`config.mk`:
```
export PLATFORM = ihp-sg13g2
export DESIGN_NAME = pipe_decode_stage
export DESIGN_NICKNAME = d
export VERILOG_FILES = /design/src/rtl/mips_pkg.sv /design/src/rtl/reg_file_2r1w.sv /design/src/rtl/pipe_decode_stage.sv
export SDC_FILE = /design/constraint.sdc
export NUM_CORES = 2
export LEC_CHECK = 0
export BUFFER_PORTS_ARGS = -buffer_cell sg13g2_buf_2
export CAP_MARGIN = 20
export CORE_UTILIZATION = 56
export DETAILED_ROUTE_END_ITERATION = 6
export PLACE_DENSITY = 0.89
export SLEW_MARGIN = 10
export SYNTH_ARGS = -nofsm -noshare
export SYNTH_HDL_FRONTEND = slang
export SYNTH_HIERARCHICAL = 1
export SYNTH_SLANG_ARGS = --single-unit
```
`constraint.sdc`:
```
create_clock -name clk -period 3.3 [get_ports clk]
set_input_delay 0 -clock clk [delete_from_list [all_inputs] [get_ports clk]]
set_output_delay 0 -clock clk [all_outputs]
set_load 0.02 [all_outputs]
```
`src/rtl/mips_pkg.sv`:
```
// ---------------------------------------------------------------------------
// mips_pkg
// Shared constants for the MIPS-subset decode stage: default parameter
// values, opcode and funct encodings, the ALU control encoding and the
// control-bit bundle carried in the decode/execute (DX) register.
// ---------------------------------------------------------------------------
package mips_pkg;

    localparam int XLEN_DEFAULT = 32;
    localparam int NREG_DEFAULT = 32;
    localparam int CW_DEFAULT   = 16;

    localparam logic [5:0] OP_RTYPE = 6'd0;
    localparam logic [5:0] OP_J     = 6'd2;
    localparam logic [5:0] OP_JAL   = 6'd3;
    localparam logic [5:0] OP_BEQ   = 6'd4;
    localparam logic [5:0] OP_LW    = 6'd35;
    localparam logic [5:0] OP_SW    = 6'd43;

    localparam logic [5:0] FN_JR  = 6'd8;
    localparam logic [5:0] FN_ADD = 6'd32;
    localparam logic [5:0] FN_SUB = 6'd34;
    localparam logic [5:0] FN_AND = 6'd36;
    localparam logic [5:0] FN_OR  = 6'd37;
    localparam logic [5:0] FN_SLT = 6'd42;

    typedef enum logic [2:0] {
        ALU_ADD  = 3'd0,
        ALU_SUB  = 3'd1,
        ALU_AND  = 3'd2,
        ALU_OR   = 3'd3,
        ALU_SLT  = 3'd4,
        ALU_NONE = 3'd5
    } aluCtrl_e;

    typedef struct packed {
        logic     memtoreg;
        logic     regwrite;
        logic     memread;
        logic     memwrite;
        logic     branch;
        logic     jump;
        aluCtrl_e aluctr;
    } ctrl_t;

endpackage

```
`src/rtl/reg_file_2r1w.sv`:
```
// ---------------------------------------------------------------------------
// reg_file_2r1w
// NREG x XLEN register file with two combinational read ports and one
// synchronous write port. Entry 0 always reads as zero and ignores writes.
// A read of the entry being written this cycle returns the write data.
// Storage is deliberately not reset.
//   clk               clock
//   raddrA_i/rdataA_o read port A (index, data)
//   raddrB_i/rdataB_o read port B (index, data)
//   we_i, waddr_i, wdata_i  write port
// ---------------------------------------------------------------------------
module reg_file_2r1w
    import mips_pkg::*;
#(
    parameter int XLEN = XLEN_DEFAULT,
    parameter int NREG = NREG_DEFAULT
) (
    input  logic            clk,
    input  logic [4:0]      raddrA_i,
    output logic [XLEN-1:0] rdataA_o,
    input  logic [4:0]      raddrB_i,
    output logic [XLEN-1:0] rdataB_o,
    input  logic            we_i,
    input  logic [4:0]      waddr_i,
    input  logic [XLEN-1:0] wdata_i
);

    localparam int AW = (NREG > 1) ? $clog2(NREG) : 1;

    logic [XLEN-1:0] regs [NREG];
    logic [AW-1:0]   idxA, idxB, idxW;

    // Index bits above log2(NREG) are dropped, so aliased indices wrap.
    assign idxA = raddrA_i[AW-1:0];
    assign idxB = raddrB_i[AW-1:0];
    assign idxW = waddr_i[AW-1:0];

    always_ff @(posedge clk) begin
        if (we_i && (idxW != '0)) begin
            regs[idxW] <= wdata_i;
        end
    end

    // Bypass lets the decode stage see a value being written back this cycle.
    always_comb begin
        rdataA_o = regs[idxA];
        if (idxA == '0) begin
            rdataA_o = '0;
        end else if (we_i && (idxW == idxA)) begin
            rdataA_o = wdata_i;
        end
    end

    always_comb begin
        rdataB_o = regs[idxB];
        if (idxB == '0) begin
            rdataB_o = '0;
        end else if (we_i && (idxW == idxB)) begin
            rdataB_o = wdata_i;
        end
    end

endmodule

```
`src/rtl/pipe_decode_stage.sv`:
```
// ---------------------------------------------------------------------------
// pipe_decode_stage
// Instruction decode stage of a 5-stage MIPS-subset pipeline. Decodes if_ir,
// reads operands from the register file, detects load-use hazards and loads
// the DX pipeline register one cycle after acceptance.
//   clk, rst                      clock, async active-high reset
//   if_valid, if_pc, if_ir        incoming instruction
//   id_ready                      instruction accepted this cycle
//   ex_stall, flush               downstream hold / discard
//   wb_we, wb_rd, wb_data         register writeback
//   dx_*                          DX register contents
//   illegal                       one-cycle pulse for undefined encodings
//   hz_count                      saturating load-use stall counter
// ---------------------------------------------------------------------------
module pipe_decode_stage
    import mips_pkg::*;
#(
    parameter int XLEN = XLEN_DEFAULT,
    parameter int NREG = NREG_DEFAULT,
    parameter int CW   = CW_DEFAULT
) (
    input  logic            clk,
    input  logic            rst,
    input  logic            if_valid,
    input  logic [XLEN-1:0] if_pc,
    input  logic [31:0]     if_ir,
    output logic            id_ready,
    input  logic            ex_stall,
    input  logic            flush,
    input  logic            wb_we,
    input  logic [4:0]      wb_rd,
    input  logic [XLEN-1:0] wb_data,
    output logic            dx_valid,
    output logic            dx_memtoreg,
    output logic            dx_regwrite,
    output logic            dx_memread,
    output logic            dx_memwrite,
    output logic            dx_branch,
    output logic            dx_jump,
    output logic [2:0]      dx_aluctr,
    output logic [XLEN-1:0] dx_a,
    output logic [XLEN-1:0] dx_b,
    output logic [XLEN-1:0] dx_imm,
    output logic [XLEN-1:0] dx_pc,
    output logic [XLEN-1:0] dx_jt,
    output logic [4:0]      dx_rd,
    output logic [4:0]      dx_rt,
    output logic            illegal,
    output logic [CW-1:0]   hz_count
);

    typedef struct packed {
        logic            valid;
        ctrl_t           ctrl;
        logic [XLEN-1:0] a;
        logic [XLEN-1:0] b;
        logic [XLEN-1:0] imm;
        logic [XLEN-1:0] pc;
        logic [XLEN-1:0] jt;
        logic [4:0]      rd;
        logic [4:0]      rt;
    } dx_t;

    localparam logic [XLEN-1:0] PC_STEP  = XLEN'(4);
    localparam logic [4:0]      LINK_REG = 5'(NREG - 1);

    logic [5:0]      opcode, funct;
    logic [4:0]      rsIdx, rtIdx, rdIdx;
    logic [XLEN-1:0] rsVal, rtVal, simm, jumpTarget;
    dx_t             decoded, dx_d, dx_q;
    logic            legal, usesRt, loadUse;
    logic            illegal_d, illegal_q;
    logic [CW-1:0]   hzCount_d, hzCount_q;

    assign opcode = if_ir[31:26];
    assign rsIdx  = if_ir[25:21];
    assign rtIdx  = if_ir[20:16];
    assign rdIdx  = if_ir[15:11];
    assign funct  = if_ir[5:0];
    assign simm   = {{(XLEN-16){if_ir[15]}}, if_ir[15:0]};

    reg_file_2r1w #(.XLEN(XLEN), .NREG(NREG)) u_regFile (
        .clk      (clk),
        .raddrA_i (rsIdx),
        .rdataA_o (rsVal),
        .raddrB_i (rtIdx),
        .rdataB_o (rtVal),
        .we_i     (wb_we),
        .waddr_i  (wb_rd),
        .wdata_i  (wb_data)
    );

    // Pseudo-direct jump target; bits between the PC region and the 28-bit
    // field stay zero when XLEN is wider than 32.
    always_comb begin
        jumpTarget                  = '0;
        jumpTarget[XLEN-1:XLEN-4]   = if_pc[XLEN-1:XLEN-4];
        jumpTarget[27:0]            = {if_ir[25:0], 2'b00};
    end

    // Instruction decode. Fields not used by an instruction stay zero so a
    // decoded DX entry is fully determined by the instruction.
    always_comb begin
        decoded       = '0;
        decoded.valid = 1'b1;
        decoded.a     = rsVal;
        decoded.b     = rtVal;
        decoded.imm   = simm;
        decoded.pc    = if_pc;
        decoded.rt    = rtIdx;
        legal         = 1'b1;
        usesRt        = 1'b0;
        case (opcode)
            OP_RTYPE: begin
                usesRt                   = 1'b1;
                decoded.ctrl.regwrite    = 1'b1;
                decoded.rd               = rdIdx;
                case (funct)
                    FN_ADD: decoded.ctrl.aluctr = ALU_ADD;
                    FN_SUB: decoded.ctrl.aluctr = ALU_SUB;
                    FN_AND: decoded.ctrl.aluctr = ALU_AND;
                    FN_OR:  decoded.ctrl.aluctr = ALU_OR;
                    FN_SLT: decoded.ctrl.aluctr = ALU_SLT;
                    FN_JR: begin
                        decoded.ctrl.regwrite = 1'b0;
                        decoded.rd            = '0;
                        decoded.ctrl.jump     = 1'b1;
                        decoded.ctrl.aluctr   = ALU_NONE;
                        decoded.jt            = rsVal;
                    end
                    default: legal = 1'b0;
                endcase
            end
            OP_LW: begin
                decoded.ctrl.memread  = 1'b1;
                decoded.ctrl.memtoreg = 1'b1;
                decoded.ctrl.regwrite = 1'b1;
                decoded.ctrl.aluctr   = ALU_ADD;
                decoded.b             = simm;
                decoded.rd            = rtIdx;
            end
            OP_SW: begin
                usesRt                = 1'b1;
                decoded.ctrl.memwrite = 1'b1;
                decoded.ctrl.aluctr   = ALU_ADD;
                decoded.b             = simm;
            end
            OP_BEQ: begin
                usesRt                = 1'b1;
                decoded.ctrl.branch   = 1'b1;
                decoded.ctrl.aluctr   = ALU_NONE;
            end
            OP_J: begin
                decoded.ctrl.jump     = 1'b1;
                decoded.ctrl.aluctr   = ALU_NONE;
                decoded.jt            = jumpTarget;
            end
            OP_JAL: begin
                // Link value travels down the pipe as pc+4 through the ALU;
                // the register itself is written only at writeback.
                decoded.ctrl.jump     = 1'b1;
                decoded.ctrl.regwrite = 1'b1;
                decoded.ctrl.aluctr   = ALU_ADD;
                decoded.rd            = LINK_REG;
                decoded.a             = if_pc + PC_STEP;
                decoded.b             = '0;
                decoded.jt            = jumpTarget;
            end
            default: legal = 1'b0;
        endcase
    end

    // A load in DX cannot forward its data yet, so a dependent instruction
    // must wait one cycle.
    assign loadUse = if_valid && dx_q.valid && dx_q.ctrl.memread &&
                     (dx_q.rd != 5'd0) &&
                     ((dx_q.rd == rsIdx) || (usesRt && (dx_q.rd == rtIdx)));

    assign id_ready = flush || (!ex_stall && !loadUse);

    // DX update priority: flush, then downstream stall, then hazard bubble,
    // then normal decode (bubble for no/illegal instruction).
    always_comb begin
        dx_d      = dx_q;
        illegal_d = 1'b0;
        hzCount_d = hzCount_q;
        if (flush) begin
            dx_d = '0;
        end else if (ex_stall) begin
            dx_d = dx_q;
        end else if (loadUse) begin
            dx_d = '0;
            if (hzCount_q != '1) begin
                hzCount_d = hzCount_q + 1'b1;
            end
        end else if (if_valid && legal) begin
            dx_d = decoded;
        end else begin
            dx_d      = '0;
            illegal_d = if_valid;
        end
    end

    always_ff @(posedge clk or posedge rst) begin
        if (rst) begin
            dx_q      <= '0;
            illegal_q <= 1'b0;
            hzCount_q <= '0;
        end else begin
            dx_q      <= dx_d;
            illegal_q <= illegal_d;
            hzCount_q <= hzCount_d;
        end
    end

    assign dx_valid    = dx_q.valid;
    assign dx_memtoreg = dx_q.ctrl.memtoreg;
    assign dx_regwrite = dx_q.ctrl.regwrite;
    assign dx_memread  = dx_q.ctrl.memread;
    assign dx_memwrite = dx_q.ctrl.memwrite;
    assign dx_branch   = dx_q.ctrl.branch;
    assign dx_jump     = dx_q.ctrl.jump;
    assign dx_aluctr   = dx_q.ctrl.aluctr;
    assign dx_a        = dx_q.a;
    assign dx_b        = dx_q.b;
    assign dx_imm      = dx_q.imm;
    assign dx_pc       = dx_q.pc;
    assign dx_jt       = dx_q.jt;
    assign dx_rd       = dx_q.rd;
    assign dx_rt       = dx_q.rt;
    assign illegal     = illegal_q;
    assign hz_count    = hzCount_q;

endmodule

```
==> impl_metrics.sql <==
INSERT INTO impl_metrics (metric_group, metric, value, unit) VALUES
('power_and_ir_drop', 'worst_ir_drop_vdd', '0.005580', 'V'),
('die', 'floorplan.die_area', '244900', 'um^2'),
('run_status', 'outcome', 'finished, violations left', ''),
('detailed_routing', 'detail_route.wl_per_cell', '48.45', 'um'),
('die', 'top_level_ports', '305', ''),
('yosys', 'yosys.area.top_type', 'dfrbpq_1', ''),
('finish', 'drive_above_1_share', '9.417', '%'),
('clocking', 'cts_max_level', '5', ''),
('worst_setup_path', 'timing.reg2reg.setup_slack', '380', 'ps'),
('yosys', 'synthesis.instances', '4979', ''),
('clocking', 'cts.sink_count', '1172', ''),
('die', 'tap_cells', '0', ''),
('worst_setup_path', 'worst_setup_path_start_kind', 'flop', ''),
('placed_design', 'numPortBuffers', '304', ''),
('yosys', 'synth.area.top_cells', 'dfrbpq_1 48%, mux2_1 19%, mux4_1 13%', ''),
('timing', 'worst_slew_pin_slew', '1130', 'ps'),
('finish', 'multi_input_area', '51660', 'um^2'),
('global_route', 'largest_net_degree_at_the_start_of_global_routing', '17', ''),
('global_route', 'antenna_violations_before_repair', '1', ''),
('clocking', 'cts.reportedPaths.clkPinSlew', '30', 'ps'),
('die', 'rows', '121', ''),
('detailed_routing', 'drt-pass1-iter-count', '6', ''),
('clocking', 'cts_tree', 'done', ''),
('timing', 'timing.slew.headroom', '54.93', '%'),
('die', 'starting_density_of_the_core', '56.38', '%'),
('worst_hold_path', 'worst_hold_path_type', 'primary input to flop', ''),
('finish', 'final-seq-area', '57410', 'um^2'),
('global_route', 'first_global_vias', '49180', ''),
('detailed_routing', 'via_count', '51620', ''),
('yosys', 'netlist_top_cells_count', '1,226 x mux2_1, 1,172 x dfrbpq_1, 400 x mux4_1', ''),
('worst_setup_path', 'required', '3620', 'ps'),
('detailed_routing', 'drt-total-wl', '325.2', 'mm'),
('timing', 'maxSlewViolCount', '0', ''),
('power_and_ir_drop', 'power-per-cell-area', '312.2', 'nW/um^2'),
('detailed_routing', 'drt_drc_violations_left', '0', ''),
('worst_setup_path', 'timing_worst_setup_path_type', 'flop to flop', ''),
('worst_setup_path', 'worstPathArrival', '3230', 'ps'),
('worst_setup_path', 'worst-path-max-fanout', '8', ''),
('yosys', 'synth_ff_type', 'dfrbpq_1', ''),
('die', 'placeable_area', '210100', 'um^2'),
('placed_design', 'gp_congestion', '0.5526', ''),
('power_and_ir_drop', 'leakage', '5.815', 'uW'),
('clocking', 'cts-hold-fix-buffers', '109', ''),
('finish', 'fin_nets', '6806', ''),
('clocking', 'buffer_depth_of_the_longest_clock_path', '4', ''),
('detailed_routing', 'avgViaCountPerCell', '7.692', ''),
('clocking', 'ctsRootBufferMaster', 'buf_16', ''),
('worst_setup_path', 'worstSetupStartpoint', 'dx_rd[0]', ''),
('timing', 'final_setup_vio_count', '0', ''),
('worst_setup_path', 'worst_setup_path_endpoint', 'dx_jt[30]', ''),
('worst_setup_path', 'worst_r2r_startpoint', 'dx_rd[0]', ''),
('run_status', 'failed_checks', 'max-fanout violations', ''),
('clocking', 'numCtsBuffers', '196', ''),
('timing', 'whs', '94.96', 'ps'),
('global_route', 'grt_overflow_total', '0', ''),
('die', 'die_width', '494.9', 'um'),
('power_and_ir_drop', 'final_power', '42600', 'uW'),
('yosys', 'syn_avg_cell_area', '23.79', 'um^2'),
('timing', 'rsz0062_at_grt', 'false', ''),
('die', 'floorplan.die.height', '494.9', 'um'),
('detailed_routing', 'drtAntennaViolNets', '0', ''),
('worst_hold_path', 'timing.hold.worst_path_depth', '4', ''),
('yosys', 'ys_ff_latch', '1172', ''),
('timing', 'tns', '0', 'ps'),
('clocking', 'insertion_delay', '440', 'ps'),
('global_route', 'grt_first_pass_wirelength', '450.9', 'mm'),
('finish', 'n_antenna_cell', '0', ''),
('timing', 'drv_fanout', '1', ''),
('timing', 'achievable-frequency', '342.9', 'MHz'),
('finish', 'stdcell_count', '6711', ''),
('placed_design', 'hpwlAfterDp', '232.4', 'mm');
-- per-layer routing --
layer,global-route usage (%),wire length (um),vias to the layer above
Metal1,-,-,22120
Metal2,37.56,140800,24830
Metal3,25.54,140300,4425
Metal4,3.602,40180,244
Metal5,0.4647,3864,-
-- worst max-delay path: stages (launching register included) --
cell and delay, ps:
dfrbpq_1 310, xor2_1 120, nor4_1 310, and4_1 320, nor3_2 90, dlygate4sd3_1 410, nand2_1 70, buf_1 220
buf_1 240, buf_1 210, o21ai_1 90, dlygate4sd3_1 390
-- power by group --
group | internal, uW | switching, uW
Clock | 9220 | 4650
Combinational | 2860 | 2190
Sequential | 22300 | 1370
-- stage by stage --
stage	util, %	instance area, um^2
2_1_floorplan	-	125600
3_3_place_gp	59.55	125100
3_5_place_dp	59.55	125100
4_1_cts	64.92	136400
5_1_grt	64.94	136400
6_report	64.94	136400
-- cell families after synthesis --
group	share of synthesized area, %
buffers and inverters	7.909
and+or+nand+nor	6.745
other	0.006127
muxes	31.65
AOI/OAI and AO/OA	4.494
DFF	48.47
xor gates and xnor gates	0.7230
-- placed cells by master, fill, tap and decap left out --
cell	Yosys	final
nor3_2	5	5
buf_16	15	209
nor2_2	3	3
xnor2_1	32	32
tiehi	1	992
and2_1	39	39
nor4_2	11	11
nor4_1	19	19
mux2_1	1226	1226
nor2_1	115	115
a21o_1	34	34
mux4_1	400	400
nand2_1	307	307
dfrbpq_1	1172	1172
and4_1	64	64
a21oi_1	47	47
a221oi_1	29	29
nand4_1	52	52
a22oi_1	155	155
nand2b_1	34	34
nor2b_2	5	5
xor2_1	27	27
nor3_1	40	40
inv_1	127	127
nand2b_2	2	2
buf_2	93	377
buf_4	140	8
dlygate4sd3_1	0	112
nand3b_1	10	10
nand3_1	98	98
or2_1	19	19
nor2b_1	21	21
o21ai_1	246	246
a21oi_2	9	9
or3_1	8	8
or4_1	11	11
and3_1	8	8
buf_1	197	635
inv_4	1	2
nand2_2	1	1
-- worst min-delay path by stage --
stage | to | startpoint
floorplan | id_ready | flush
global placement | dx_pc[0] | if_pc[0]
detailed placement | dx_pc[0] | if_pc[0]
CTS | u_regFile/regs[4][23] | wb_rd[2]
global route | u_regFile/regs[4][23] | wb_rd[2]
finish | u_regFile/regs[4][23] | wb_rd[2]
-- sequential cells by signal (all words and copies together), names as in the netlist --
name and flops:
u_regFile/regs 992, dx_a 32, dx_b 32, dx_jt 32, dx_pc 32, dx_imm 16, hz_count 16, dx_rd 5
dx_rt 5, dx_aluctr 3, dx_branch 1, dx_jump 1, dx_memtoreg 1, dx_memwrite 1, dx_regwrite 1, dx_valid 1
illegal 1
-- area by class of cell --
| class | instances | share of cell area (%) |
|---|---|---|
| Clock buffer | 209 | 6.948 |
| Inverter | 128 | 0.5146 |
| Clock inverter | 1 | 0.007979 |
| Sequential cell | 1172 | 42.08 |
| Timing Repair Buffer | 1132 | 7.310 |
| Tie cell | 992 | 5.277 |
| Multi-Input combinational cell | 3077 | 37.86 |
Note: power is estimated with default switching activity, not from simulation.
